File: config.mk
export PLATFORM = asap7
export DESIGN_NAME = rpn_sequencer
export DESIGN_NICKNAME = d
export VERILOG_FILES = /design/src/rtl/rpn_sequencer.sv
export SDC_FILE = /design/constraint.sdc
export NUM_CORES = 1
export LEC_CHECK = 0
export ABC_AREA = 1
export BUFFER_PORTS_ARGS = -buffer_cell BUFx4_ASAP7_75t_R
export CORE_MARGIN = 1
export CORE_UTILIZATION = 51
export CORNER = BC
export CTS_BUF_LIST = BUFx2_ASAP7_75t_R
export DETAILED_ROUTE_END_ITERATION = 10
export GPL_TIMING_DRIVEN = 0
export PLACE_DENSITY = 0.86
export SLEW_MARGIN = 20
export SYNTH_ARGS = -nofsm -noshare
export SYNTH_HDL_FRONTEND = slang
export SYNTH_SLANG_ARGS = --single-unit
File: constraint.sdc
# times in ps, capacitances in fF
create_clock -name clk -period 260 [get_ports clk]
set_input_delay 52 -clock clk [delete_from_list [all_inputs] [get_ports clk]]
set_output_delay 52 -clock clk [all_outputs]
set_load 5 [all_outputs]
File: src/rtl/rpn_sequencer.sv
// Command sequencer for the RPN calculator: accepts one decoded command at a time,
// checks stack depth, and issues ordered pop/push strobes with ALU operands taken from capture registers.
module rpn_sequencer #(
  parameter int DATA_W = 16,
  parameter int PTR_W  = 6
) (
  input  logic              clk,
  input  logic              rst,
  input  logic              cmd_valid,
  output logic              cmd_ready,
  input  logic [3:0]        cmd_op,
  input  logic [DATA_W-1:0] cmd_val,
  input  logic [DATA_W-1:0] stack_top,
  input  logic [DATA_W-1:0] stack_next,
  input  logic [PTR_W-1:0]  stack_ptr,
  input  logic              stack_full,
  output logic              pop,
  output logic              push,
  output logic [31:0]       data_in,
  output logic [3:0]        alu_op,
  output logic [31:0]       alu_a,
  output logic [31:0]       alu_b,
  output logic [7:0]        shamt,
  input  logic [31:0]       alu_lo,
  output logic              done,
  output logic              err,
  output logic [1:0]        err_code,
  output logic [7:0]        counter
);

  localparam logic [3:0] OP_PUSH  = 4'd0;
  localparam logic [3:0] OP_POP   = 4'd1;
  localparam logic [3:0] OP_SWAP  = 4'd12;

  localparam logic [1:0] E_NONE  = 2'd0;
  localparam logic [1:0] E_UNDER = 2'd1;
  localparam logic [1:0] E_OVER  = 2'd2;
  localparam logic [1:0] E_ILL   = 2'd3;

  typedef enum logic [2:0] {
    S_IDLE,
    S_POP1,
    S_POP2,
    S_PUSH1,
    S_PUSH2,
    S_DONE,
    S_ERR
  } state_t;

  state_t            state;
  logic [3:0]        op_cap;
  logic [DATA_W-1:0] val_cap;
  logic [DATA_W-1:0] top_cap;
  logic [DATA_W-1:0] next_cap;
  logic [1:0]        chk_code;
  logic              unused_alu_hi;

  function automatic logic [3:0] alu_op_of(input logic [3:0] op);
    case (op)
      4'd2:    alu_op_of = 4'b0100;
      4'd3:    alu_op_of = 4'b0101;
      4'd4:    alu_op_of = 4'b1000;
      4'd5:    alu_op_of = 4'b1001;
      4'd6:    alu_op_of = 4'b1101;
      4'd7:    alu_op_of = 4'b0000;
      4'd8:    alu_op_of = 4'b0001;
      4'd9:    alu_op_of = 4'b0011;
      4'd10:   alu_op_of = 4'b0010;
      4'd11:   alu_op_of = 4'b0110;
      default: alu_op_of = 4'b0000;
    endcase
  endfunction

  // Priority: illegal opcode, then overflow on PUSH, then underflow for pops.
  function automatic logic [1:0] check_of(input logic [3:0] op,
                                          input logic [PTR_W-1:0] ptr,
                                          input logic full);
    if (op > OP_SWAP)
      check_of = E_ILL;
    else if (op == OP_PUSH)
      check_of = full ? E_OVER : E_NONE;
    else if (op == OP_POP)
      check_of = (ptr < PTR_W'(1)) ? E_UNDER : E_NONE;
    else
      check_of = (ptr < PTR_W'(2)) ? E_UNDER : E_NONE;
  endfunction

  assign chk_code      = check_of(cmd_op, stack_ptr, stack_full);
  assign alu_a         = 32'(next_cap);
  assign alu_b         = 32'(top_cap);
  assign shamt         = {3'b000, top_cap[4:0]};
  assign unused_alu_hi = ^{alu_lo[31:DATA_W], val_cap};

  always_ff @(posedge clk or posedge rst) begin
    if (rst) begin
      state     <= S_IDLE;
      cmd_ready <= 1'b1;
      pop       <= 1'b0;
      push      <= 1'b0;
      data_in   <= '0;
      done      <= 1'b0;
      err       <= 1'b0;
      err_code  <= E_NONE;
      counter   <= '0;
      op_cap    <= '0;
      val_cap   <= '0;
      top_cap   <= '0;
      next_cap  <= '0;
      alu_op    <= '0;
    end else begin
      pop      <= 1'b0;
      push     <= 1'b0;
      data_in  <= '0;
      done     <= 1'b0;
      err      <= 1'b0;
      err_code <= E_NONE;
      case (state)
        S_IDLE: begin
          if (cmd_valid) begin
            op_cap    <= cmd_op;
            val_cap   <= cmd_val;
            top_cap   <= stack_top;
            next_cap  <= stack_next;
            alu_op    <= alu_op_of(cmd_op);
            cmd_ready <= 1'b0;
            if (chk_code != E_NONE) begin
              state    <= S_ERR;
              done     <= 1'b1;
              err      <= 1'b1;
              err_code <= chk_code;
            end else if (cmd_op == OP_PUSH) begin
              state   <= S_PUSH1;
              push    <= 1'b1;
              data_in <= 32'(cmd_val);
            end else begin
              state <= S_POP1;
              pop   <= 1'b1;
            end
          end
        end
        S_POP1: begin
          if (op_cap == OP_POP) begin
            state   <= S_DONE;
            done    <= 1'b1;
            counter <= counter + 8'd1;
          end else begin
            state <= S_POP2;
            pop   <= 1'b1;
          end
        end
        // ALU result is already settled here since its operands come from capture regs.
        S_POP2: begin
          state <= S_PUSH1;
          push  <= 1'b1;
          if (op_cap == OP_SWAP)
            data_in <= 32'(top_cap);
          else
            data_in <= 32'(alu_lo[DATA_W-1:0]);
        end
        S_PUSH1: begin
          if (op_cap == OP_SWAP) begin
            state   <= S_PUSH2;
            push    <= 1'b1;
            data_in <= 32'(next_cap);
          end else begin
            state   <= S_DONE;
            done    <= 1'b1;
            counter <= counter + 8'd1;
          end
        end
        S_PUSH2: begin
          state   <= S_DONE;
          done    <= 1'b1;
          counter <= counter + 8'd1;
        end
        S_DONE, S_ERR: begin
          state     <= S_IDLE;
          cmd_ready <= 1'b1;
        end
        default: begin
          state     <= S_IDLE;
          cmd_ready <= 1'b1;
        end
      endcase
    end
  end

endmodule

* Word-level counts from Yosys, hierarchy flattened
Memory sizes are Yosys's and may differ from the RTL's. A register that Yosys moved wholly into a read port is not among the register bits.
Index checks and enable logic that the tools add are counted.
W data, S select, Z words.
** Operators by class
- Add/sub/neg operators :: 1
- Magnitude comparators :: 3
- Eq/ne operators :: 10
- Multiplexer cells :: 42
- Bitwise gates (word level) :: 1
- Reductions and logical operators :: 8
** Operators with widths (count)
- $mux W16 :: 5
- $pmux W16 S3 :: 1
- $pmux W8 S3 :: 1
- $mux W1 :: 18
- $mux W8 :: 2
- $pmux W3 S5 :: 1
- $mux W2 :: 7
- $mux W3 :: 3
- $add A8 B1 Y8 const B :: 1
- $eq A4 B1 Y1 const B :: 2
- $eq A3 B2 Y1 const B :: 2
- $lt A6 B1 Y1 const B :: 1
- $lt A6 B2 Y1 const B :: 1
- $ne A2 B2 Y1 const B :: 3
- $eq A4 B4 Y1 const B :: 1
- $gt A4 B4 Y1 const B :: 1
- $logic_not A4 Y1 :: 1
- $pmux W1 S2 :: 2
- $pmux W1 S4 :: 1
- $reduce_and A2 Y1 :: 2
- $reduce_or A4 Y1 :: 1
- $eq A3 B1 Y1 const B :: 1
- $eq A3 B3 Y1 const B :: 1
- $logic_not A3 Y1 :: 1
- other kinds (5) :: 5
** Storage, ports and cells
- Register bits :: 86
- Bits in read-only memories :: 64
- Input bits :: 94
- Output and inout bits :: 123
- Word-level logic and storage cells :: 78
- Memories :: 1
** Memory list
- (name not given) :: words 16, width 4, read ports 1, clocked after Yosys merged registers in 1, write ports 0, line 59 : case (op)

* Depth between registers and ports, before layout
Gate-level depths: netlist of run 1.
- Depth after elaboration :: 9
- Gate-level depth with buffers :: 9
- Depth with buffers taken out :: 8

* Worst setup path before layout of run 1
No wires, ideal clock.
- Kind :: register -> register
- Start point :: register state[2]
- End point :: register counter[0]
- Arrival :: 182.7 ps
- Data required time :: 244.7 ps
- Setup slack :: 61.9 ps
- Stages on the path, launching flop included :: 9
- Buffers on the path :: 0
- Clock period less this slack :: 198.1 ps
- Cells stage by stage :: DFFASRHQNx1 INVx2 NOR2x2 AND2x4 NAND2x2 NAND2x2 INVx3 NAND2x2 XOR2x1
** On the way
- Cells in the longest elaborated chain, start to end :: 3
- Elaborated cells on any way between the ends :: 8
** Ends and longest elaborated chain
- start: declaration :: line 50 : state_t state;
- start signal: assignment :: line 96 : state <= S_IDLE;
- start signal: assignment :: line 127 : state <= S_ERR;
- start signal: assignment :: line 132 : state <= S_PUSH1;
- $eq A3 B2 Y1, or another cell as far along :: line 117 : case (state)
- $ne A2 B2 Y1 (no line) / $reduce_bool A3 Y1 (equally long branches)
- $reduce_and A3 Y1 (no line)
- end signal: assignment :: line 145 : counter <= counter + 8'd1;
- end signal: assignment :: line 168 : counter <= counter + 8'd1;
- end signal: assignment :: line 174 : counter <= counter + 8'd1;
- end: declaration :: line 28 : output logic [7:0] counter
Several ways; a longest one is shown, not always the timed one.
A chain may end at the register's enable or synchronous reset.

* Worst setup path after layout of run 1
Ends and elaborated chain as after synthesis.

==> results.json, run 1 <==
{
  "ys_ff_latch": 74,
  "crit_type": "reg -> reg",
  "power_density_nw_per_um2": 27800,
  "wl_m3_um": 740,
  "grt_setup_unrepaired": "false",
  "io_buffers": 148,
  "track_usage": 0.109,
  "cpPeakStageDelay_ps": 59,
  "wl_m2_um": 489,
  "grt_max_degree": 34,
  "async_reset_ff_frac": 1.00,
  "cts-buffers-inserted": 9,
  "min_period_ps": 224,
  "synthFlopType": "DFFASRHQNx1",
  "grt_pass1_vias": 5123,
  "fin_util": 0.734,
  "path_cells": "INVx2 > NOR2x2 > AND2x4 > NAND2x2 > NAND2x2 > INVx3 > NAND2x2 > XOR2x1",
  "die_x_um": 13.1,
  "place_hpwl_um": 1270,
  "synthTopCellsByCount": "96 x INVx1, 74 x BUFx2, 74 x DFFASRHQNx1, 41 x AO21x1, 38 x AND3x1",
  "fill_cells": 660,
  "post-place-ws_ps": 31.7,
  "multi_input_area_um2": 24.8,
  "start_kind": "flip-flop",
  "synth_top_area_share": 0.444,
  "insertion_delay_ps": 47,
  "grt_overflow": 0,
  "synthTopCellsByArea": "DFFASRHQNx1 44%, BUFx2 8.5%, INVx1 6.6%, OAI21x1 6.6%, AO21x1 5.7%",
  "nets": 872,
  "outcome": "complete, no violations",
  "critPathSlowestCell": "DFFASRHQNx1",
  "drc_errors": 0,
  "start_util": 0.529,
  "path_max_fanout": 9,
  "drive_gt1_frac": 0.372,
  "cts_setup_buffers": 0,
  "routedWlPerCell_um": 1.76,
  "slew_viol_final": 0,
  "via_per_inst": 5.81,
  "finalSetupViolations": 0,
  "post_cts_resized": 0,
  "crit_start": "state[2]",
  "die_h_um": 13.1,
  "routabilityCongestion": 0.579,
  "setup_slack_ps": 36.5,
  "worst_slew_pin_slew_ps": 65.1,
  "yosys.area.top_type": "DFFASRHQNx1",
  "finalHoldViolations": 0,
  "m4_wirelength_um": 187,
  "yosysMostFrequentCell": "INVx1",
  "core_area_um2": 120,
  "timing.final.crit_share": 0.860,
  "cts_hold_buf": 0,
  "avgSynthCellArea_um2": 0.128,
  "arrival_ps": 257,
  "n_antenna_cell": 0,
  "slew_headroom": 0.797,
  "skew_ps": 4.56,
  "regArea_um2": 28.1,
  "htreeDepth": 3,
  "cts_tree": "built",
  "netlist_area_um2": 63.2,
  "cts.sinks": 74,
  "reg2reg_from": "state[2]",
  "syn_inst": 494,
  "drt_iter0_drc": 61,
  "row_count": 40,
  "worstPathRequired_ps": 293,
  "crit_top_cell": "NAND2x2",
  "cts_max_path_buffers": 2,
  "cap_viol_max_count": 0,
  "dieArea_um2": 172,
  "vias": 5011,
  "leakagePower_nw": 45.9,
  "synth_warnings": 1,
  "ctsRootBufferMaster": "BUFx2",
  "drtPass1Iterations": 3,
  "grt_pass1_wl_um": 2440,
  "ys_types": 30,
  "clk_pin_slew_ps": 28,
  "ioPinCount": 217,
  "antenna_left": 0,
  "routed_wl_um": 1520,
  "endpoint_kind": "flip-flop",
  "ir_drop_v": 0.0128,
  "seq_area_frac_synth": 0.444,
  "fmax_mhz": 4470,
  "areaGrowthSynthToFinish_pct": 38.9,
  "min_path_type": "in -> async"
}
==> registers in the layout, indices dropped and copies added, names as in the netlist <==
register / flops
top_cap: 16
op_cap: 4
done: 1
alu_op: 4
err: 1
counter: 8
data_in: 16
next_cap: 16
cmd_ready: 1
state: 3
push: 1
pop: 1
err_code: 2
==> cell type report <==
type,instances,area share
flip-flops and latches,74,0.320
tie cells,125,0.0623
plain buffers,77,0.0658
repair buffers,150,0.179
well taps,80,0.0266
multi-input cells,240,0.282
clock buffers,11,0.00913
clock inverters,5,0.00349
inverters,101,0.0515
==> final timing paths <==
check | cells after the start | endpoint | slack [ps]
max | 8 | counter[0] | 36
min | 2 | next_cap[5] | 15
max reg2reg | 8 | counter[0] | 36
min reg2reg | 1 | cmd_ready | 38
max in group asynchronous | 4 | cmd_ready | 167
min in group clk | 3 | data_in[2] | 18
==> critical path, delay by kind of cell, from the launching register on <==
kind / cells / cell delay [ps]
buffers and inverters: 2 / 27
XOR/XNOR: 1 / 21
AND/OR/NAND/NOR: 5 / 99
flip-flops: 1 / 59
==> report_power, final <==
group / leakage, nW / switching (mW) / internal [mW]
Sequential: 8.14 / 0.117 / 0.621
Clock: 0.658 / 0.148 / 0.0629
Combinational: 37.2 / 0.859 / 0.635
Total: 45.9 / 1.13 / 1.32
==> per-layer routing <==
layer	track usage	vias to the layer above	share of wire
M7	0	-	0
M6	0	0	0
M5	0.0503	0	0.065
M4	0.0441	124	0.12
M3	0.218	401	0.49
M2	0.221	2563	0.32
M1	-	1923	-
==> kinds of logic after synthesis <==
group,after synthesis,synth area share
AO/OA/AOI/OAI,123,0.205
XOR/XNOR,8,0.0205
buffers and inverters,178,0.163
flip-flops,74,0.444
other,2,0.00138
AND/OR/NAND/NOR,109,0.167
==> layout by cell type (no fill, tap or decap) <==
cell type    count
AND2x2           4
XOR2x2           6
XOR2x1           1
OA21x2          20
TIELOx1         51
AND2x4           1
INVx3            2
OAI22x1          3
BUFx2           85
BUFx16f          2
OR4x2            1
AND4x1           1
DFFASRHQNx1     74
NAND2x2          6
NAND2x1         24
INVx2            9
AOI21x1         22
AO21x1          41
BUFx4          148
XNOR2x2          1
AND3x1          38
BUFx3            1
NAND3x1          4
NOR3x1           1
TIEHIx1         74
INVx1           95
AO32x1           1
NOR2x1          25
BUFx6f           2
NOR2x2           3
OR4x1            1
OAI21x1         36
==> through the flow <==
step           hold slack (ps)  cells  cell area, um^2  TNS (ps)  total power, mW
6_report                  14.8    863             87.8         0             2.44
5_1_grt                   12.7    863             87.8         0             2.52
4_1_cts                   14.2    863             87.8         0             2.45
3_5_place_dp              38.0    847             86.7         0             2.25
3_3_place_gp              37.9    845             86.0     -50.9             2.23
2_1_floorplan             36.3    617             68.6         0             1.81
Note: power is estimated with default switching activity, not from simulation.
==> run 2: changes to the inputs <==
- CORE_UTILIZATION: 51 -> 40
- PLACE_DENSITY: 0.86 -> 0.71
==> results.json, run 2 (same netlist as run 1, synthesis figures left out) <==
{
  "outcome": "complete, no violations",
  "reg2reg_from": "state[2]",
  "place_hpwl_um": 1290,
  "n_antenna_cell": 0,
  "die_h_um": 14.6,
  "dp_cells": 859,
  "cts-buffers-inserted": 9,
  "path_max_fanout": 9,
  "timing.final.crit_share": 0.862,
  "antenna_left": 0,
  "worst_slew_pin_slew_ps": 65.9,
  "final_common_cell": "BUFx4",
  "wl_m3_um": 741,
  "combinationalPowerShare": 0.611,
  "mostFrequentLayoutCells": "148 x BUFx4, 95 x INVx1, 83 x BUFx2",
  "grt_setup_unrepaired": "false",
  "min_period_ps": 224,
  "insertion_delay_ps": 48,
  "worstPathRequired_ps": 294,
  "via_per_inst": 5.72,
  "cts_setup_buffers": 0,
  "fin_tns_setup_ps": 0,
  "ioPinCount": 217,
  "p_sw_frac": 0.463,
  "slew_viol_final": 0,
  "drt_iter0_drc": 113,
  "finalHoldViolations": 0,
  "p_total_mw": 2.45,
  "arrival_ps": 258,
  "grt_overflow": 0,
  "dieArea_um2": 212,
  "seq_power_share": 0.302,
  "cts_tree": "built",
  "min_path_type": "in -> async",
  "fin_area_um2": 88.1,
  "post_cts_resized": 0,
  "cap_viol_max_count": 0,
  "clk_pin_slew_ps": 28,
  "grt_pass1_vias": 4821,
  "fmax_mhz": 4460,
  "leakagePower_nw": 46.0,
  "fin_util": 0.566,
  "m4_wirelength_um": 186,
  "grt_pass1_wl_um": 2450,
  "placed_area_um2": 87.0,
  "wl_m2_um": 544,
  "start_util": 0.406,
  "reg_top3": "data_in: 16 flops, next_cap: 16 flops, top_cap: 16 flops",
  "drc_errors": 0,
  "ir_drop_v": 0.00569,
  "fin_cells": 875,
  "pwr-share-clk": 0.088,
  "routed_wl_um": 1580,
  "reg2reg_depth": 8,
  "start_kind": "flip-flop",
  "post-place-ws_ps": 29.9,
  "routedWlPerCell_um": 1.80,
  "routabilityCongestion": 0.576,
  "track_usage": 0.0920,
  "fin_hold_ws_ps": 16.3,
  "grt_max_degree": 34,
  "power_density_nw_per_um2": 27800,
  "cts_hold_buf": 0,
  "htreeDepth": 3,
  "cts_max_path_buffers": 2,
  "areaGrowthSynthToFinish_pct": 39.4,
  "slew_headroom": 0.794,
  "core_area_um2": 156,
  "io_buffers": 148,
  "die_x_um": 14.6,
  "timing.rr.end": "counter[0]",
  "rrSetupSlack_ps": 36,
  "p_sw_mw": 1.13,
  "skew_ps": 3.49,
  "nets": 872,
  "ctsRootBufferMaster": "BUFx2",
  "finalSetupViolations": 0,
  "intPower_mw": 1.31,
  "crit_type": "reg -> reg",
  "row_count": 46,
  "setup_slack_ps": 35.9,
  "vias": 5005,
  "drive_gt1_frac": 0.372,
  "cts.sinks": 74,
  "drtPass1Iterations": 2,
  "endpoint_kind": "flip-flop"
}
## run 2: cell count changes in the layout (fill, tap and decap cells not counted), sizes merged
cell and delta:
INV +2, BUF -2
## run 2: worst max path at each step
stage                     startpoint    endpoint  slack (ps)  depth (start not counted)
final                       state[2]  counter[0]          36                          8
after global routing        state[2]  counter[0]          28                          8
after CTS                   state[2]  counter[0]          37                          8
after detailed placement   cmd_op[3]  data_in[7]          30                          8
after global placement           rst   cmd_ready         -59                          2
after floorplan                  rst   cmd_ready          13                          1
## run 2: cell type report
class / instances / area [um^2]
clock buffers: 9 / 0.656
repair buffers: 150 / 15.7
clock inverters: 7 / 0.452
flip-flops and latches: 74 / 28.1
plain buffers: 77 / 5.77
multi-input cells: 240 / 24.8
fillers: 892 / 67.5
well taps: 92 / 2.68
inverters: 101 / 4.52
tie cells: 125 / 5.47
## run 2: layer usage
| layer | GRT usage | vias to the layer above | part of all wire |
|---|---|---|---|
| M7 | 0 | - | 0 |
| M4 | 0.0325 | 122 | 0.12 |
| M5 | 0.0415 | 0 | 0.066 |
| M3 | 0.182 | 374 | 0.47 |
| M1 | - | 1924 | - |
| M6 | 0 | 0 | 0 |
| M2 | 0.196 | 2585 | 0.35 |
## run 2: power by group through the flow
stage               Combinational, mW  Sequential [mW]  Clock, mW
finish                           1.50            0.739      0.214
global route                     1.56            0.749      0.230
CTS                              1.50            0.740      0.218
detailed placement               1.50            0.753          0
global placement                 1.48            0.752          0
floorplan                        1.07            0.740          0
## run 2: critical path, cell delays in order (launching register included)
cell	delay, ps
DFFASRHQNx1	59
INVx2	16
NOR2x2	13
AND2x4	17
NAND2x2	17
NAND2x2	28
INVx3	11
NAND2x2	24
XOR2x1	21
==> run 3: changes to the inputs <==
- REMOVE_ABC_BUFFERS: not set -> 1
==> results.json, run 3 (same netlist as run 1, synthesis figures left out) <==
{
  "die_h_um": 14.6,
  "cpPeakStageDelay_ps": 60,
  "critPathSlowestCell": "DFFASRHQNx1",
  "min_period_ps": 248,
  "slew_headroom": 0.530,
  "drt_iter0_drc": 96,
  "final_common_cell": "BUFx4",
  "hold_depth": 3,
  "dp_cells": 783,
  "routedWlPerCell_um": 1.96,
  "hold_path_end": "data_in[6]",
  "crit_buf_inv": 1,
  "grt_pass1_vias": 4833,
  "grt_pass1_wl_um": 2440,
  "fin_tns_setup_ps": 0,
  "routabilityCongestion": 0.568,
  "areaGrowthSynthToFinish_pct": 31.8,
  "die_x_um": 14.6,
  "reg_top3": "data_in: 16 flops, next_cap: 16 flops, top_cap: 16 flops",
  "reg2reg_depth": 5,
  "core_area_um2": 156,
  "via_per_inst": 6.03,
  "cts_max_path_buffers": 2,
  "finalSetupViolations": 0,
  "combinationalPowerShare": 0.598,
  "clk_pin_slew_ps": 30,
  "ioPinCount": 217,
  "nets": 802,
  "ctsRootBufferMaster": "BUFx2",
  "min_path_type": "in -> reg",
  "p_total_mw": 2.41,
  "drc_errors": 0,
  "grt_max_degree": 39,
  "insertion_delay_ps": 48,
  "arrival_ps": 284,
  "skew_ps": 4.11,
  "dieArea_um2": 212,
  "timing.final.crit_share": 0.954,
  "leakagePower_nw": 41.9,
  "p_sw_mw": 1.14,
  "path_delay_family": "simple AND/OR/NAND/NOR gates",
  "slew_viol_final": 0,
  "fin_cells": 805,
  "finalHoldViolations": 0,
  "path_max_fanout": 38,
  "routed_wl_um": 1580,
  "io_buffers": 149,
  "cap_viol_max_count": 0,
  "p_sw_frac": 0.471,
  "htreeDepth": 3,
  "drive_gt1_frac": 0.310,
  "worstPathRequired_ps": 296,
  "seq_power_share": 0.308,
  "ir_drop_v": 0.00539,
  "rrSetupSlack_ps": 12,
  "vias": 4856,
  "path_cells": "AND3x4 > NAND2x2 > INVx2 > NAND2x1 > OA21x2",
  "grt_setup_unrepaired": "false",
  "cts_tree": "built",
  "fmax_mhz": 4030,
  "grt_overflow": 0,
  "row_count": 46,
  "endpoint_kind": "flip-flop",
  "intPower_mw": 1.28,
  "start_util": 0.406,
  "crit_type": "reg -> reg",
  "timing.rr.end": "op_cap[3]",
  "cts-buffers-inserted": 9,
  "hp-start": "cmd_val[6]",
  "pwr-share-clk": 0.095,
  "track_usage": 0.0927,
  "start_kind": "flip-flop",
  "antenna_left": 0,
  "drtPass1Iterations": 3,
  "cts.sinks": 74,
  "outcome": "complete, no violations",
  "power_density_nw_per_um2": 29000,
  "fin_hold_ws_ps": 16.4,
  "place_hpwl_um": 1130,
  "n_antenna_cell": 0,
  "mostFrequentLayoutCells": "149 x BUFx4, 94 x INVx1, 74 x DFFASRHQNx1, 74 x TIEHIx1, 51 x TIELOx1",
  "reg2reg_from": "state[2]",
  "worst_slew_pin_slew_ps": 150
}
run 3: cell types whose count changed in the layout (fill, tap and decap cells not counted):
cell     change
BUFx16f      -1
INVx4        +2
AND3x4       +1
BUFx2       -74
AND3x1       -1
AND4x2       +1
INVx1        -1
INVx2        -2
BUFx4        +1
BUFx12f      +1
NAND2x1      +2
INVx5        +1
run 3: worst max-delay path by stage:
stage,start,endpoint,slack (ps),cells past startpoint
floorplan,state[2],op_cap[3],-62,5
global placement,state[2],op_cap[3],-140,5
detailed placement,state[2],op_cap[3],-148,5
CTS,state[2],op_cap[3],3,5
global route,state[2],next_cap[13],7,3
finish,state[2],op_cap[3],12,5
run 3: what timing repair did:
action                                  4_1_cts  5_1_grt
cloned                                        3        0
hold endpoints to repair                      0        0
setup buffers                                 1        2
gates resized for setup                       3        1
pin swaps                                     2        1
endpoints found under the setup margin       72       17
hold buffers                                  0        0
run 3: cell type report:
type	count	area, um^2
Clock buffer	9	0.656
Clock inverter	7	0.554
Fill cell	885	72.3
Inverter	101	4.53
Multi-Input combinational cell	243	25.2
Sequential cell	74	28.1
Tap cell	92	2.68
Tie cell	125	5.47
Timing Repair Buffer	154	16.2
run 3: worst reg2reg max path, stage delays in order, from the launching register on:
cell	delay (ps)
DFFASRHQNx1	60
AND3x4	47
NAND2x2	59
INVx2	30
NAND2x1	21
OA21x2	18
run 3: through the flow:
step	cell area (um^2)	setup slack (ps)	util
detailed placement	81.3	-148	0.522
finish	83.3	11.9	0.535
floorplan	62.8	-61.8	-
global route	83.3	7.14	0.535
global placement	80.7	-140	0.519
CTS	83.0	2.91	0.533
run 3: per-layer routing:
layer / GRT usage / wire [um] / part of all wire
M2: 0.194 / 536 / 0.34
M3: 0.185 / 758 / 0.48
M4: 0.0320 / 171 / 0.11
M5: 0.0442 / 110 / 0.070
M6: 0 / 0 / 0
M7: 0 / 0 / 0
run 3: power by group through the flow:
| stage | logic (mW) | registers [mW] | clock network (mW) |
|---|---|---|---|
| global placement | 1.43 | 0.750 | 0 |
| floorplan | 1.00 | 0.740 | 0 |
| CTS | 1.45 | 0.743 | 0.233 |
| global route | 1.50 | 0.754 | 0.248 |
| finish | 1.44 | 0.743 | 0.228 |
| detailed placement | 1.44 | 0.752 | 0 |
